===== src/rtl/obstacle_sensor_frontend.sv =====
// rtl/obstacle_sensor_frontend.sv - per-sensor 4-sample averaging with hysteretic obstacle and lane-clear flags
// Optional feature macro: SENSOR_WATCHDOG_EN (per-sensor sample watchdog, fail-safe output forcing)
module obstacle_sensor_frontend #(
   parameter int RANGE_W           = 10,
   parameter int NEAR_THRESH       = 100,
   parameter int FAR_THRESH        = 120,
   parameter int SLOW_THRESH       = 250,
   parameter int CLOSE_DELTA       = 8,
   parameter int LANE_CLEAR_THRESH = 200,
   parameter int LANE_HOLD         = 4,
   parameter int TIMEOUT           = 1024
) (
   input  logic               clk,
   input  logic               rst,
   input  logic               s_valid,
   output logic               s_ready,
   input  logic [1:0]         s_sensor_id,
   input  logic [RANGE_W-1:0] s_range,
   output logic               front_obstacle_detected,
   output logic               left_obstacle_detected,
   output logic               right_obstacle_detected,
   output logic               front_obstacle_slow,
   output logic               lane_clear_left,
   output logic               lane_clear_right,
   output logic [2:0]         sensor_fault
);

   localparam int SUM_W = RANGE_W + 2;
   localparam int LC_W  = $clog2(LANE_HOLD + 1);

   localparam logic [RANGE_W-1:0] NEAR_V  = RANGE_W'(NEAR_THRESH);
   localparam logic [RANGE_W-1:0] FAR_V   = RANGE_W'(FAR_THRESH);
   localparam logic [RANGE_W-1:0] SLOW_V  = RANGE_W'(SLOW_THRESH);
   localparam logic [RANGE_W-1:0] DELTA_V = RANGE_W'(CLOSE_DELTA);
   localparam logic [RANGE_W-1:0] LANE_V  = RANGE_W'(LANE_CLEAR_THRESH);
   localparam logic [LC_W-1:0]    HOLD_V  = LC_W'(LANE_HOLD);

   localparam logic [1:0] ST_IDLE   = 2'd0;
   localparam logic [1:0] ST_ACCUM  = 2'd1;
   localparam logic [1:0] ST_DECIDE = 2'd2;

   logic [1:0]         state_q, state_n;
   logic               ready_q;
   logic [1:0]         id_q;
   logic [RANGE_W-1:0] range_q;

   logic [RANGE_W-1:0] buf_q  [0:2][0:3];
   logic [1:0]         ptr_q  [0:2];
   logic [SUM_W-1:0]   sum_q  [0:2];
   logic [2:0]         fill_q [0:2];

   logic [2:0]         det_q, det_n;
   logic               slow_q, slow_n;
   logic [1:0]         lane_q, lane_n;
   logic [RANGE_W-1:0] prev_avg_q;
   logic [LC_W-1:0]    lane_cnt_q [0:1];
   logic [LC_W-1:0]    lane_cnt_new;

   logic [1:0]         sel;
   logic               lsel;
   logic               accum_ok, decide_ok, full;
   logic [RANGE_W-1:0] avg;
   logic [SUM_W-1:0]   sum_new;

   // Sensor selection for the latched sample; reserved id 3 is folded onto front but never acted on
   always_comb begin
      sel       = (id_q == 2'd3) ? 2'd0 : id_q;
      lsel      = (sel == 2'd2);
      accum_ok  = (state_q == ST_ACCUM)  && (id_q != 2'd3);
      decide_ok = (state_q == ST_DECIDE) && (id_q != 2'd3);
      sum_new   = sum_q[sel] - {2'b00, buf_q[sel][ptr_q[sel]]} + {2'b00, range_q};
      avg       = sum_q[sel][SUM_W-1:2];
      full      = (fill_q[sel] == 3'd4);
   end

   // Three-phase handshake sequencer: IDLE accepts, ACCUM updates averages, DECIDE updates flags
   always_comb begin
      state_n = state_q;
      case (state_q)
         ST_IDLE:   if (s_valid) state_n = ST_ACCUM;
         ST_ACCUM:  state_n = ST_DECIDE;
         ST_DECIDE: state_n = ST_IDLE;
         default:   state_n = ST_IDLE;
      endcase
   end

   // Flag decisions for the sensor in DECIDE; every other sensor's flags hold
   always_comb begin
      det_n        = det_q;
      slow_n       = slow_q;
      lane_n       = lane_q;
      lane_cnt_new = lane_cnt_q[lsel];
      if (decide_ok) begin
         if (!full)
            det_n[sel] = 1'b0;
         else if (avg < NEAR_V)
            det_n[sel] = 1'b1;
         else if (avg >= FAR_V)
            det_n[sel] = 1'b0;
         if (sel == 2'd0) begin
            slow_n = full && (prev_avg_q > avg) && ((prev_avg_q - avg) >= DELTA_V) && (avg < SLOW_V);
         end else begin
            if (full && (avg >= LANE_V))
               lane_cnt_new = (lane_cnt_q[lsel] == HOLD_V) ? HOLD_V : lane_cnt_q[lsel] + 1'b1;
            else
               lane_cnt_new = '0;
            lane_n[lsel] = (lane_cnt_new >= HOLD_V);
         end
      end
   end

   // Control registers: state, registered ready and the latched sample
   always_ff @(posedge clk or posedge rst) begin
      if (rst) begin
         state_q <= ST_IDLE;
         ready_q <= 1'b1;
         id_q    <= 2'd0;
         range_q <= '0;
      end else begin
         state_q <= state_n;
         ready_q <= (state_n == ST_IDLE);
         if ((state_q == ST_IDLE) && s_valid) begin
            id_q    <= s_sensor_id;
            range_q <= s_range;
         end
      end
   end

   // Per-sensor circular buffers, running sums and fill counters
   always_ff @(posedge clk or posedge rst) begin
      if (rst) begin
         for (int s = 0; s < 3; s++) begin
            for (int k = 0; k < 4; k++) buf_q[s][k] <= '0;
            ptr_q[s]  <= 2'd0;
            sum_q[s]  <= '0;
            fill_q[s] <= 3'd0;
         end
      end else if (accum_ok) begin
         buf_q[sel][ptr_q[sel]] <= range_q;
         sum_q[sel]             <= sum_new;
         ptr_q[sel]             <= ptr_q[sel] + 2'd1;
         if (fill_q[sel] != 3'd4) fill_q[sel] <= fill_q[sel] + 3'd1;
      end
   end

   // Flag state, front closing reference and side lane-hold counters
   always_ff @(posedge clk or posedge rst) begin
      if (rst) begin
         det_q         <= 3'b000;
         slow_q        <= 1'b0;
         lane_q        <= 2'b00;
         prev_avg_q    <= '0;
         lane_cnt_q[0] <= '0;
         lane_cnt_q[1] <= '0;
      end else begin
         det_q  <= det_n;
         slow_q <= slow_n;
         lane_q <= lane_n;
         if (decide_ok) begin
            if (sel == 2'd0)
               prev_avg_q <= avg;
            else
               lane_cnt_q[lsel] <= lane_cnt_new;
         end
      end
   end

`ifdef SENSOR_WATCHDOG_EN
   localparam int WD_W = $clog2(TIMEOUT + 1);
   localparam logic [WD_W-1:0] TIMEOUT_V = WD_W'(TIMEOUT);

   logic [WD_W-1:0] wd_q [0:2];
   logic [WD_W-1:0] wd_n [0:2];
   logic [2:0]      fault_q, fault_n;
   logic [2:0]      det_o_q;
   logic [1:0]      lane_o_q;

   // Watchdog: count idle cycles per sensor; a DECIDE for that sensor wins over a coincident expiry
   always_comb begin
      wd_n    = wd_q;
      fault_n = fault_q;
      for (int i = 0; i < 3; i++) begin
         if (decide_ok && (sel == 2'(i))) begin
            wd_n[i]    = '0;
            fault_n[i] = 1'b0;
         end else begin
            wd_n[i]    = (wd_q[i] == TIMEOUT_V) ? wd_q[i] : wd_q[i] + 1'b1;
            fault_n[i] = fault_q[i] | (wd_n[i] == TIMEOUT_V);
         end
      end
   end

   // Watchdog state and fail-safe forced output registers
   always_ff @(posedge clk or posedge rst) begin
      if (rst) begin
         for (int i = 0; i < 3; i++) wd_q[i] <= '0;
         fault_q  <= 3'b000;
         det_o_q  <= 3'b000;
         lane_o_q <= 2'b00;
      end else begin
         wd_q     <= wd_n;
         fault_q  <= fault_n;
         det_o_q  <= det_n | fault_n;
         lane_o_q <= lane_n & ~fault_n[2:1];
      end
   end

   assign front_obstacle_detected = det_o_q[0];
   assign left_obstacle_detected  = det_o_q[1];
   assign right_obstacle_detected = det_o_q[2];
   assign lane_clear_left         = lane_o_q[0];
   assign lane_clear_right        = lane_o_q[1];
   assign sensor_fault            = fault_q;
`else
   assign front_obstacle_detected = det_q[0];
   assign left_obstacle_detected  = det_q[1];
   assign right_obstacle_detected = det_q[2];
   assign lane_clear_left         = lane_q[0];
   assign lane_clear_right        = lane_q[1];
   assign sensor_fault            = 3'b000;
`endif

   assign s_ready             = ready_q;
   assign front_obstacle_slow = slow_q;

endmodule


===== config.mk =====
export PLATFORM = asap7
export DESIGN_NAME = obstacle_sensor_frontend
export DESIGN_NICKNAME = d
export VERILOG_FILES = /design/src/rtl/obstacle_sensor_frontend.sv
export SDC_FILE = /design/constraint.sdc
export NUM_CORES = 1
export LEC_CHECK = 0
export CAP_MARGIN = 20
export CORE_MARGIN = 1
export CORE_UTILIZATION = 43
export CORNER = BC
export DETAILED_ROUTE_END_ITERATION = 12
export DONT_BUFFER_PORTS = 1
export PLACE_DENSITY = 0.59
export SLEW_MARGIN = 20
export SYNTH_ARGS = -nofsm -noshare
export SYNTH_HDL_FRONTEND = slang
export SYNTH_SLANG_ARGS = --single-unit

===== constraint.sdc =====
# times in ps, capacitances in fF
create_clock -name clk -period 790 [get_ports clk]
set_input_delay 118.5 -clock clk [delete_from_list [all_inputs] [get_ports clk]]
set_output_delay 118.5 -clock clk [all_outputs]
set_load 0.5 [all_outputs]

Word level (Yosys, flattened, before mapping)
Cells that the tools add are included.

Register bits: 208. Bits of input ports: 15. Output and inout bits: 10. Logic and storage cells: 141.

Add/sub/neg operators: 6. Order comparisons: 17. Eq/ne operators: 9. Muxes and demuxes: 52. Bitwise gates (word level): 7. Reduce and logical (&&, ||, !) cells: 19.

Operators by type and width (count): $bwmux 120 (1); $mux 40 (3); $bmux 40 s2 (1); $demux 40 s2 (1); $mux 3 (16); $bwmux 36 (1); $mux 12 (3); $mux 10 (3); $bmux 12 s2 (1); $demux 12 s2 (1); $bmux 10 s2 (1); $demux 10 s2 (1); $add 12x10->12 (1); $bwmux 6 (2); $logic_and 1x1->1 (12); $sub 12x10->12 (1); $ge 10x4->1 const B (1); $ge 10x7->1 const B (1); $ge 10x8->1 const B (1); $gt 10x10->1 (1); $lt 10x7->1 const B (1); $lt 10x8->1 const B (1); $mux 2 (5); $sub 10x10->10 (1); 35 further kinds (49).

Longest topological paths before layout
Gate-level depths: netlist of run 1.

Depth after elaboration: 15. Gate-level depth with buffers: 23. Mapped depth without buffers: 18.

Least setup slack after synthesis of run 1
No wires, ideal clock.

Path kind: register -> register. Start point: reg id_q[0]. End point: reg sum_q[10] (netlist bit). Library setup time: 14.7 ps. Arrival: 534.6 ps. Data required time: 775.3 ps. Path slack: 240.7 ps. Stages on the path, launching flop included: 23. Path buffers: 6. Clock period less this slack: 549.3 ps. Path through: DFFASRHQNx1 -> BUFx12f -> BUFx12f -> BUFx4f -> BUFx2 -> BUFx2 -> BUFx2 -> OA211x2 -> AO21x1 -> OA211x2 -> AO21x1 -> FAx1 -> INVx1 -> FAx1 -> MAJx2 -> AO221x1 -> AO21x1 -> MAJx2 -> MAJx2 -> MAJx2 -> MAJx2 -> XNOR2x2 -> OA21x2.

Cells in the longest elaborated chain, start to end: 13. Elaborated cells between the ends (all ways): 26. Those cells by class: add/sub: 2; order compare: 2; eq/ne: 2; mux: 16; bitwise: 2; reduce/logical: 2.

Ends and longest elaborated chain: from (decl) (line 44) `logic [1:0] id_q;`; from (signal assigned) (line 123) `id_q <= s_sensor_id;`; $eq 2x2->1 (line 67) `sel = (id_q == 2'd3) ? 2'd0 : id_q;`; $mux 2 (line 67); $not 2->3 (implied by the code) (line 71, 140); $bmux 2 s2 (line 71) `sum_new = sum_q[sel] - {2'b00, buf_q[sel][ptr_q[sel]]} + {2'b00, range_q};`; $mux 2 (implied by the code) (2 in a row) (line 71); $not 2->3 (implied by the code) (line 71); $bmux 10 s2 (line 71); $mux 10 (implied by the code) (2 in a row) (line 71); $sub 12x10->12 (line 71); $add 12x10->12 (line 71); $bwmux 36 (line 140) `sum_q[sel] <= sum_new;`; to (signal, indexed assignment) (line 140); to (decl) (line 49) `logic [SUM_W-1:0] sum_q [0:2];`.

Parallel ways exist; a longest one is shown, timed or not. The select of a mux whose other input is x is not followed. A chain may end at the register's enable or synchronous reset.

Final worst setup path of run 1
Start point: reg id_q[0]. End point: reg sum_q[34] (netlist bit).

The elaborated chain is that of the path after synthesis.

==> results.md, run 1 <==
- CTS clk-pin slew, worst paths: 12 ps
- PwrDens: 15090 nW/um^2
- Worst slew margin: between 40 and 50%
- Final setup fails: 0
- Die Width: roughly 23 um
- Min Clock Period, post-route: between 600 and 700 ps
- Share of cells above drive strength 1: 30.71%
- Hold Slack: 38.44 ps
- TritonCTS buffer count: 27
- Worst Hold Class: reg2reg
- # IOs: 25
- # Post-CTS Setup Buffers: 0
- Final Wtd Congestion: between 0.5 and 0.6
- Die area: between 500 and 600 um^2
- Max_cap viols: 0
- Worst-Skew Late Latency: a little under 80 ps
- Top cell type by total area after synthesis: DFFASRHQNx1
- Syn Inst Count: roughly 1.4k
- Max Clock Skew: 9.185 ps
- Nets: 1546
- Fin crit share: around four fifths
- Lkg Pwr: roughly 0.10 uW
- Maximum clock insertion buffer count: 3
- Final WL: 4.187 mm
- Detailed Place HPWL: between 2 and 3 mm
- Prevailing post-synth register cell: DFFASRHQNx1
- PortBufs: 0
- Unrepaired setup endpoints after global routing: no
- Worst Setup SP: id_q[0]
- Worst flop-to-flop path startpoint: id_q[0]
- Data arrival time of the worst path: 683 ps
- Crit Path Max Fanout: 61
- DR iter-0 viols: 246
- YS warnings: 1
- Final Hold Fails: 0
- Avg Cell Area, Syn: roughly 0.14 um^2
- CTS Root Cell: BUFx4
- Vias/cell: 7.571
- Async SR Flop Fraction: 100.0%
- Worst slew pin tran: 173.8 ps
- Starting density of the core: a little over two fifths
- Vias: between 10k and 15k
- Vias in the first global route: 11.22k
- Worst setup SP type: flop
- Status: complete, no violations
- Die Y: 23.10 um
- Area delta synth->final: 7.333%
- # diodes: 0
- CP Capture Type: flop
- Antenna Violating Nets Remaining: 0
- DRT Pass-1 Iters: 4
- Cell row count: 77
- H-tree Lvls: 1
- Top-area cell type share of the netlist area: 41.18%
- CTS sink cnt: roughly 210
- Drt wl/cell: ~2.5 um
- Top cells by area, synth: DFFASRHQNx1 (41%), NAND2x1 (7.1%), AND2x2 (6.1%)
- First-pass GRT wire length: between 6 and 7 mm
- Sequential cell area fraction in the yosys report: about 41%
- Register-to-Register Path Depth: 19
- Cts repair resizes: 0
- Placed cell count: 1646
- Non-filler cells, final: 1694
- Total grt overflow: 0
- Max-slew violations: 0
- Core area: about 440 um^2
- Cts hold-fix bufs: 0
- Fmax: between 1.5 and 2 GHz
- DRC Markers: 0
- Setup TNS: 0 ps
- CTS tree: done
- Synth cell types: 46
- Hold path depth: 1
- Yosys reg bits: 208
- Filler Cell Count: 2302
- Critical Path RT: 847 ps
- Synth Cell Area: 191.5 um^2
- Tot GR Track Use: 9.387%
- Largest net degree at the start of global routing: 79
- HP Start: fill_q[7]
- Setup CP Type: reg2reg
- VDD IR-drop max: 5.530 mV
cell usage after synthesis (all sizes together), types with 9 or more instances:
library cell	number
AND2	134
AND3	40
AO21	91
AOI21	96
BUF	104
DFFASRHQN	208
FA	10
INV	104
NAND2	156
NOR2	51
OA21	98
OA211	92
OA22	9
OAI21	13
OR2	25
OR3	42
XNOR2	22
XOR2	12
layout make-up:
cell class              count  area [um^2]  share of cell area [%]
flip-flops and latches    208        78.85                   38.37
inverters                 104        4.607                   2.242
clock buffers              44        7.159                   3.484
repair buffers             10        1.283                  0.6243
tie cells                 211        9.229                   4.491
well taps                 154        4.491                   2.185
clock inverters             4       0.3499                  0.1703
multi-input cells         959        99.54                   48.44
critical path, stage by stage, from the launching register on:
cell and delay (ps):
DFFASRHQNx1 45, BUFx3 54, BUFx3 66, NAND2x1 9, OA211x2 28, OR3x1 20
OA211x2 27, AO21x1 20, FAx1 56, INVx1 21, FAx1 23, MAJx2 26
AO221x1 22, AO21x1 20, MAJx2 22, MAJx2 23, MAJx2 21, MAJx2 20
XNOR2x2 23, OA21x2 16
power by group:
part	leakage, uW	switching (uW)	internal, uW
registers	0.0240	180	668
logic	0.0736	925	940
clock network	0.00646	153	235
total	0.104	1260	1840
cell usage in the layout (no fill, tap or decap), types with 8 or more instances in the layout:
master       synthesis  layout
DFFASRHQNx1        208     208
TIEHIx1              1     208
NAND2x1            156     156
AND2x2             133     133
INVx1              102     101
OA21x2              98      98
AOI21x1             96      96
OA211x2             92      92
AO21x1              89      89
NOR2x1              51      51
OR3x1               42      42
AND3x1              39      39
BUFx8                0      30
OR2x2               25      25
XNOR2x2             20      20
OAI21x1             13      13
XOR2x2              11      11
FAx1                10      10
OA22x2               9       9
AND4x1               8       8
OR4x1                8       8
MAJx2                8       8
OR5x1                8       8
cell families after synthesis:
family	share of synthesized area (%)
compound gates	25.49
xor+xnor	2.871
fa+ha+maj	1.614
buf+inv	6.785
flops	41.18
other cells	0.04569
simple gates	22.01
final timing paths:
check | endpoint | slack, ps
max | sum_q[34] | 165
min | fill_q[7] | 38
max reg2reg | sum_q[34] | 165
min reg2reg | fill_q[7] | 38
max in group asynchronous | id_q[1] | 575
min in group asynchronous | range_q[5] | 42
stage by stage:
stage          util [%]  instance area (um^2)  power [uW]  worst slack, ps
2_1_floorplan         -                 200.6        2557            133.2
3_3_place_gp      45.10                 197.5        2704            183.8
3_5_place_dp      45.22                 198.0        2720            180.3
4_1_cts           46.94                 205.5        3109            170.6
5_1_grt           46.94                 205.5        3216            150.5
6_report          46.94                 205.5        3101            164.7
sequential cells by signal, summed over array words and instances, names as in the netlist:
register	flops
prev_avg_q	10
front_obstacle_slow	1
ptr_q	6
s_ready	1
id_q	2
sum_q	36
buf_q	120
range_q	10
fill_q	9
lane_q	2
lane_cnt_q	6
state_q	2
det_q	3
per-layer routing:
layer / GRT usage (%) / wire length, um / vias up
M1: - / - / 4719
M2: 22.94 / 1683 / 7499
M3: 19.89 / 2156 / 548
M4: 1.483 / 276 / 60
M5: 1.214 / 71 / 0
M6: 0 / 0 / 0
M7: 0 / 0 / -
(Power assumes the default switching activity.)
==> run 2, diff against run 1 <==
PLACE_DENSITY = 0.61   (was 0.59)
clock period = 515 ps   (was 790 ps; I/O delays follow)
==> run 2 against run 1 <==
  * First-iteration DRC count rose by 22%
  * Register-to-register slack worse by 150 ps
  * Cell area is 1.1% higher
  * Worst hold slack worse by 33 ps
  * Combinational power rose by 60%
  * Fmax increased by 24%
  * Sequential power rose by 51%
  * Critical path depth unchanged
  * Power increased by 55%
  * Wire length is 0.53% higher
==> results.md, run 2 (synthesis results as in run 1) <==
- # IOs: 25 (unchanged)
- Register area: 78.85 um^2 (unchanged)
- Fmax: 1.984 GHz (was 1.599 GHz)
- Crit Path Max Fanout: 27 (was 61)
- Share of cells above drive strength 1: 32.17% (was 30.71%)
- First-pass GRT wire length: 6.454 mm (was 6.377 mm)
- Worst-path cell chain: BUFx3 -> AND2x2 -> AO211x2 -> NAND2x1 -> BUFx3 -> OR3x1 -> OA211x2 -> AO21x1 -> FAx1 -> BUFx3 -> OR2x2 -> AO221x1 -> AO21x1 -> MAJx2 -> MAJx2 -> MAJx2 -> MAJx2 -> XNOR2x2 -> OA21x2 (was BUFx3 -> BUFx3 -> NAND2x1 -> OA211x2 -> OR3x1 -> OA211x2 -> AO21x1 -> FAx1 -> INVx1 -> FAx1 -> MAJx2 -> AO221x1 -> AO21x1 -> MAJx2 -> MAJx2 -> MAJx2 -> MAJx2 -> XNOR2x2 -> OA21x2)
- CTS Root Cell: BUFx4 (unchanged)
- H-tree Lvls: 1 (unchanged)
- Die Y: 23.10 um (unchanged)
- Final Hold Fails: 0 (unchanged)
- TritonCTS buffer count: 26 (was 27)
- Fin crit share: 97.85% (was 79.16%)
- Pre-CTS setup slack: 3.505 ps (was 180.3 ps)
- CTS tree: done (unchanged)
- CTS clk-pin slew, worst paths: 11 ps (was 12 ps)
- Detailed Place HPWL: 2.851 mm (was 2.786 mm)
- Non-filler cells, final: 1727 (was 1694)
- Cell internal pwr: 2857 uW (was 1844 uW)
- Worst flop-to-flop path startpoint: id_q[0] (unchanged)
- Vias in the first global route: 11.56k (was 11.22k)
- Setup TNS: 0 ps (unchanged)
- Placed cell count: 1669 (was 1646)
- Max_cap viols: 0 (unchanged)
- # diodes: 0 (unchanged)
- PortBufs: 0 (unchanged)
- Sequential power share: 26.7% (was 27.3%)
- Final Core Density: 47.47% (was 46.94%)
- Total grt overflow: 0 (unchanged)
- Worst setup SP type: flop (unchanged)
- Post-route cell area: 207.8 um^2 (was 205.5 um^2)
- Worst reg-to-reg setup slack: 11 ps (was 165 ps)
- Cell row count: 77 (unchanged)
- Top cell by count, worst path: MAJx2 (unchanged)
- Final WL: 4.209 mm (was 4.187 mm)
- Vias: 13.17k (was 12.83k)
- Max Clock Skew: 7.146 ps (was 9.185 ps)
- Clock share of power: 11.3% (was 12.5%)
- Worst slew pin tran: 189.8 ps (was 173.8 ps)
- Worst Hold Class: in2async (was reg2reg)
- Vias/cell: 7.627 (was 7.571)
- Maximum clock insertion buffer count: 3 (unchanged)
- Slowest CP cell: DFFASRHQNx1 (was BUFx3)
- Drt wl/cell: 2.437 um (was 2.472 um)
- Data arrival time of the worst path: 562 ps (was 683 ps)
- Placed cell areas: 199.8 um^2 (was 198.0 um^2)
- Area delta synth->final: 8.551% (was 7.333%)
- DRC Markers: 0 (unchanged)
- Switching power total: 1943 uW (was 1258 uW)
- CTS sink cnt: 208 (unchanged)
- Final setup fails: 0 (unchanged)
- Worst Setup SP: id_q[0] (unchanged)
- Sw frac: 40.49% (was 40.55%)
- DR iter-0 viols: 301 (was 246)
- Nets: 1586 (was 1546)
- Worst reg2reg endpoint: sum_q[34] (unchanged)
- Delay of the slowest critical-path stage: 57 ps (was 66 ps)
- Largest regs: buf_q x120, sum_q x36 (unchanged)
- Register-to-Register Path Depth: 19 (unchanged)
- Min Clock Period, post-route: 503.9 ps (was 625.3 ps)
- Worst slew margin: 40.69% (was 45.69%)
- Largest reg by FF count: buf_q (unchanged)
- Max-slew violations: 0 (unchanged)
- VDD IR-drop max: 8.474 mV (was 5.530 mV)
- Antenna Violating Nets Remaining: 0 (unchanged)
- PwrDens: 23100 nW/um^2 (was 15090 nW/um^2)
- Die area: 533.7 um^2 (unchanged)
- Most frequent cells in the layout: DFFASRHQNx1 (208), TIEHIx1 (208), NAND2x1 (156) (unchanged)
- Max reg flops: 120 (unchanged)
- DRT Pass-1 Iters: 3 (was 4)
- Critical Path RT: 573 ps (was 847 ps)
- Final Wtd Congestion: 0.5541 (was 0.5658)
- Worst Slack Setup Final: 11.09 ps (was 164.7 ps)
- Core area: 437.8 um^2 (unchanged)
- Setup CP Type: reg2reg (unchanged)
- Multi-input gate area: 99.54 um^2 (unchanged)
- Status: complete, no violations (unchanged)
- CP Capture Type: flop (unchanged)
- Largest net degree at the start of global routing: 75 (was 79)
- Worst-Skew Late Latency: 76 ps (was 78 ps)
- Filler Cell Count: 2280 (was 2302)
- Die Width: 23.10 um (unchanged)
- Lkg Pwr: 0.1056 uW (was 0.1041 uW)
- Starting density of the core: 43.73% (unchanged)
- Logic pwr share: 61.9% (was 60.1%)
- Tot GR Track Use: 9.432% (was 9.387%)
- CP Capture Point: sum_q[34] (unchanged)
## run 2: what timing repair did
action                                  CTS  global route
pin swaps                                 0             3
endpoints found under the hold margin     0            10
endpoints found under the setup margin    3             3
hold buffers                              0            10
gates resized for setup                   2             4
setup buffers                             0             8
## run 2: layout make-up
type	count	share of cell area, %
inverters	104	2.224
repair buffers	51	2.217
tie cells	211	4.441
flip-flops and latches	208	37.94
multi-input cells	959	47.89
well taps	154	2.161
clock buffers	40	3.129
## run 2: how the worst min path moves through the flow
stage / to / slack, ps / startpoint
2_1_floorplan: lane_cnt_q[2] / 37 / lane_cnt_q[2]
3_3_place_gp: lane_q[0] / 38 / lane_q[0]
3_5_place_dp: lane_q[0] / 38 / lane_q[0]
4_1_cts: range_q[3] / 0.5 / s_range[3]
5_1_grt: det_q[2] / 2 / rst
6_report: det_q[2] / 5 / rst
## run 2: routing by layer
layer	vias up	track usage, %	wire, um	share of wire [%]
M1	4794	-	-	-
M2	7683	22.63	1633	39
M3	617	20.32	2195	52
M4	77	1.578	310	7.4
M5	0	1.146	69	1.6
M6	0	0	0	0
M7	-	0	0	0
## run 2: worst max-delay path, delay by kind of cell (launching register included)
| kind | cells | cell delay, ps |
|---|---|---|
| and+or+nand+nor | 4 | 72 |
| xor gates and xnor gates | 1 | 23 |
| AOI/OAI and AO/OA | 6 | 124 |
| buffers and inverters | 3 | 72 |
| adders and majority gates | 5 | 132 |
| DFF | 1 | 57 |
## run 2: through the flow
step,hold WS (ps),power [uW]
2_1_floorplan,36.78,3934
3_3_place_gp,37.85,4199
5_1_grt,2.398,4969
3_5_place_dp,38.06,4222
6_report,5.058,4800
4_1_cts,0.5346,4764
## run 2: power groups by stage
stage	registers, uW	clock network [uW]	logic [uW]
2_1_floorplan	1240	0	2690
3_3_place_gp	1300	0	2900
3_5_place_dp	1300	0	2920
4_1_cts	1280	551	2930
5_1_grt	1300	571	3100
6_report	1280	544	2970
==> run 3, diff against run 2 <==
ABC_AREA = 1   (was default)
==> run 3 against run 2 <==
  * Power fell by 11%
  * Area after synthesis shrank 8.7%
  * Synthesized cell count is 8.2% lower
  * Non-clock buffer count shrank 9
==> results.md, run 3 <==
- Largest regs: buf_q x120, sum_q x36 (unchanged)
- CTS tree: done (unchanged)
- Top cells by area, synth: DFFASRHQNx1 (45%), NOR2x1 (12%), AO21x1 (9.6%) (was DFFASRHQNx1 (41%), NAND2x1 (7.1%), AND2x2 (6.1%))
- Final setup fails: 0 (unchanged)
- Largest reg by FF count: buf_q (unchanged)
- PwrDens: 22180 nW/um^2 (was 23100 nW/um^2)
- Cts repair resizes: 0 (was 2)
- Fin crit share: 96.41% (was 97.85%)
- TritonCTS buffer count: 25 (was 26)
- Worst Hold Class: in2async (unchanged)
- Area delta synth->final: 9.948% (was 8.551%)
- Worst reg-to-reg setup slack: 18 ps (was 11 ps)
- VDD IR-drop max: 10.87 mV (was 8.474 mV)
- Final Wtd Congestion: 0.5633 (was 0.5541)
- Core area: 401.4 um^2 (was 437.8 um^2)
- Worst reg2reg endpoint: sum_q[22] (was sum_q[34])
- Worst flop-to-flop path startpoint: id_q[0] (unchanged)
- Max Clock Skew: 9.040 ps (was 7.146 ps)
- Crit Path Max Fanout: 12 (was 27)
- Drt wl/cell: 2.357 um (was 2.437 um)
- Final WL: 3.840 mm (was 4.209 mm)
- Lkg Pwr: 0.08938 uW (was 0.1056 uW)
- Synth cell types: 36 (was 46)
- Sequential power share: 25.2% (was 26.7%)
- Fmax: 2.014 GHz (was 1.984 GHz)
- Syn Inst Count: 1264 (was 1377)
- Min Clock Period, post-route: 496.5 ps (was 503.9 ps)
- CTS Root Cell: BUFx4 (unchanged)
- Die area: 491.2 um^2 (was 533.7 um^2)
- CTS clk-pin slew, worst paths: 13 ps (was 11 ps)
- Total grt overflow: 0 (unchanged)
- Max_cap viols: 0 (unchanged)
- Worst setup SP type: flop (unchanged)
- DRC Markers: 0 (unchanged)
- Nets: 1493 (was 1586)
- First-pass GRT wire length: 5.849 mm (was 6.454 mm)
- Yosys reg bits: 208 (unchanged)
- Sw frac: 44.36% (was 40.49%)
- CP Capture Type: flop (unchanged)
- Switching power total: 1891 uW (was 1943 uW)
- Detailed Place HPWL: 2.682 mm (was 2.851 mm)
- Status: complete, no violations (unchanged)
- Sequential cell area fraction in the yosys report: 45.10% (was 41.18%)
- Worst slew pin tran: 239.8 ps (was 189.8 ps)
- Maximum clock insertion buffer count: 3 (unchanged)
- Avg Cell Area, Syn: 0.1383 um^2 (was 0.1390 um^2)
- Unrepaired setup endpoints after global routing: no
- Register-to-Register Path Depth: 22 (was 19)
- Tot GR Track Use: 9.558% (was 9.432%)
- Most common cell after layout, fill and taps aside: NOR2x1
- Data arrival time of the worst path: 553 ps (was 562 ps)
- Vias in the first global route: 10.15k (was 11.56k)
- Largest family of logic cells by synthesized area: compound AO/OA/AOI/OAI gates (unchanged)
- Antenna Violating Nets Remaining: 0 (unchanged)
- Max-slew violations: 0 (unchanged)
- Most frequent cells in the layout: NOR2x1 (234), DFFASRHQNx1 (208), TIEHIx1 (208) (was DFFASRHQNx1 (208), TIEHIx1 (208), NAND2x1 (156))
- Setup CP Type: reg2reg (unchanged)
- Cell internal pwr: 2372 uW (was 2857 uW)
- Vias/cell: 7.139 (was 7.627)
- Max reg flops: 120 (unchanged)
- Worst Setup SP: id_q[0] (unchanged)
- Cell row count: 74 (was 77)
- Vias: 11.63k (was 13.17k)
- Top-area cell type share of the netlist area: 45.10% (was 41.18%)
- Share of cells above drive strength 1: 15.94% (was 32.17%)
- CTS sink cnt: 208 (unchanged)
- DRT Pass-1 Iters: 4 (was 3)
- Synth Cell Area: 174.8 um^2 (was 191.5 um^2)
- Clock share of power: 11.8% (was 11.3%)
- Hold Slack: 1.105 ps (was 5.058 ps)
- Die Y: 22.16 um (was 23.10 um)
- DR iter-0 viols: 286 (was 301)
- Adder-cell share of the synthesized area: 1.393% (was 1.614%)
- Simple-Gate Fraction of Synth Area: 20.30% (was 22.01%)
- XOR/XNOR Fraction of Synth Area: 2.952% (was 2.871%)
- YS warnings: 1 (unchanged)
- PortBufs: 0 (unchanged)
- Worst-Skew Late Latency: 77 ps (was 76 ps)
- Setup TNS: 0 ps (unchanged)
- # IOs: 25 (unchanged)
- # diodes: 0 (unchanged)
- Synth top cells by count: NOR2x1 (234), DFFASRHQNx1 (208), AO21x1 (191) (was DFFASRHQNx1 (208), NAND2x1 (156), AND2x2 (133))
- Critical Path RT: 572 ps (was 573 ps)
- Top cell type by total area after synthesis: DFFASRHQNx1 (unchanged)
- Final Hold Fails: 0 (unchanged)
- Largest net degree at the start of global routing: 86 (was 75)
- Post-synthesis compound-gate area fraction: 22.74% (was 25.49%)
- Logic pwr share: 63.0% (was 61.9%)
- Worst slew margin: 25.06% (was 40.69%)
- CP Capture Point: sum_q[22] (was sum_q[34])
- Cell with the most instances after synthesis: NOR2x1 (was DFFASRHQNx1)
- Prevailing post-synth register cell: DFFASRHQNx1 (unchanged)
- Die Width: 22.16 um (was 23.10 um)
- H-tree Lvls: 1 (unchanged)
- Starting density of the core: 43.56% (was 43.73%)
- Async SR Flop Fraction: 100.0% (unchanged)
- Final Core Density: 47.90% (was 47.47%)
run 3: final cells by class:
type,instances,area [um^2]
fillers,2080,209.1
flip-flops and latches,208,78.85
repair buffers,42,3.616
tie cells,211,9.229
clock inverters,1,0.1166
multi-input cells,814,82.84
clock buffers,39,5.890
well taps,148,4.316
inverters,166,7.377
run 3: cells by family (layout without fill, tap and decap cells):
logic type,count (synthesis),after routing
adders and majority gates,13,13
AOI/OAI and AO/OA,377,377
xor gates and xnor gates,32,32
other,2,211
buffers and inverters,240,248
DFF,208,208
and+or+nand+nor,392,392
run 3: power groups by stage:
stage	Clock, uW	Combinational (uW)	Sequential (uW)
final	502	2690	1080
after global routing	529	2810	1090
after global placement	0	2660	1090
after detailed placement	0	2670	1090
after floorplan	0	2460	1040
after CTS	509	2680	1080
run 3: worst min-delay path by stage:
stage / start / to / slack (ps)
2_1_floorplan: sum_q[26] / sum_q[26] / 39
3_3_place_gp: sum_q[26] / sum_q[26] / 42
3_5_place_dp: sum_q[26] / sum_q[26] / 41
4_1_cts: s_range[7] / range_q[7] / 0.07
5_1_grt: rst / lane_q[0] / -1
6_report: rst / lane_q[1] / 1
run 3: worst max-delay path, cell delays in order, from the launching register on:
cell and delay [ps]:
DFFASRHQNx1 58, BUFx3 28, NOR2x2 18, AOI22x1 13
OAI21x1 9, BUFx3 25, NOR2x1 12, INVx1 15
BUFx3 22, OAI22x1 10, AO221x1 30, FAx1 46
NAND2x1 27, NAND2x1 8, AO21x1 20, AND3x1 14
AO21x1 18, AND2x2 16, AO21x1 17, AND2x2 17
OAI22x1 9, XOR2x2 30, AOI21x1 10
run 3: repair_timing:
| action | 4_1_cts | 5_1_grt |
|---|---|---|
| setup endpoints to repair | 0 | 3 |
| setup buffers | 0 | 6 |
| hold endpoints to repair | 4 | 8 |
| hold buffers | 4 | 8 |
run 3: per-stage QoR:
stage / instance area (um^2) / setup WS, ps / power [uW] / std cells
detailed placement: 184.8 / 21.62 / 3760 / 1571
global route: 192.2 / 1.232 / 4423 / 1629
global placement: 184.8 / 27.97 / 3750 / 1571
floorplan: 184.0 / 18.13 / 3501 / 1473
CTS: 191.1 / 11.04 / 4265 / 1615
finish: 192.2 / 18.46 / 4263 / 1629
run 3: routing by layer:
metal  routed length [um]  vias up  GRT usage, %
M7                      0        -             0
M6                      0        0             0
M5                     70        0         1.526
M4                    309       66         1.860
M3                   1944      586         19.90
M2                   1515     6737         23.32
M1                      -     4241             -
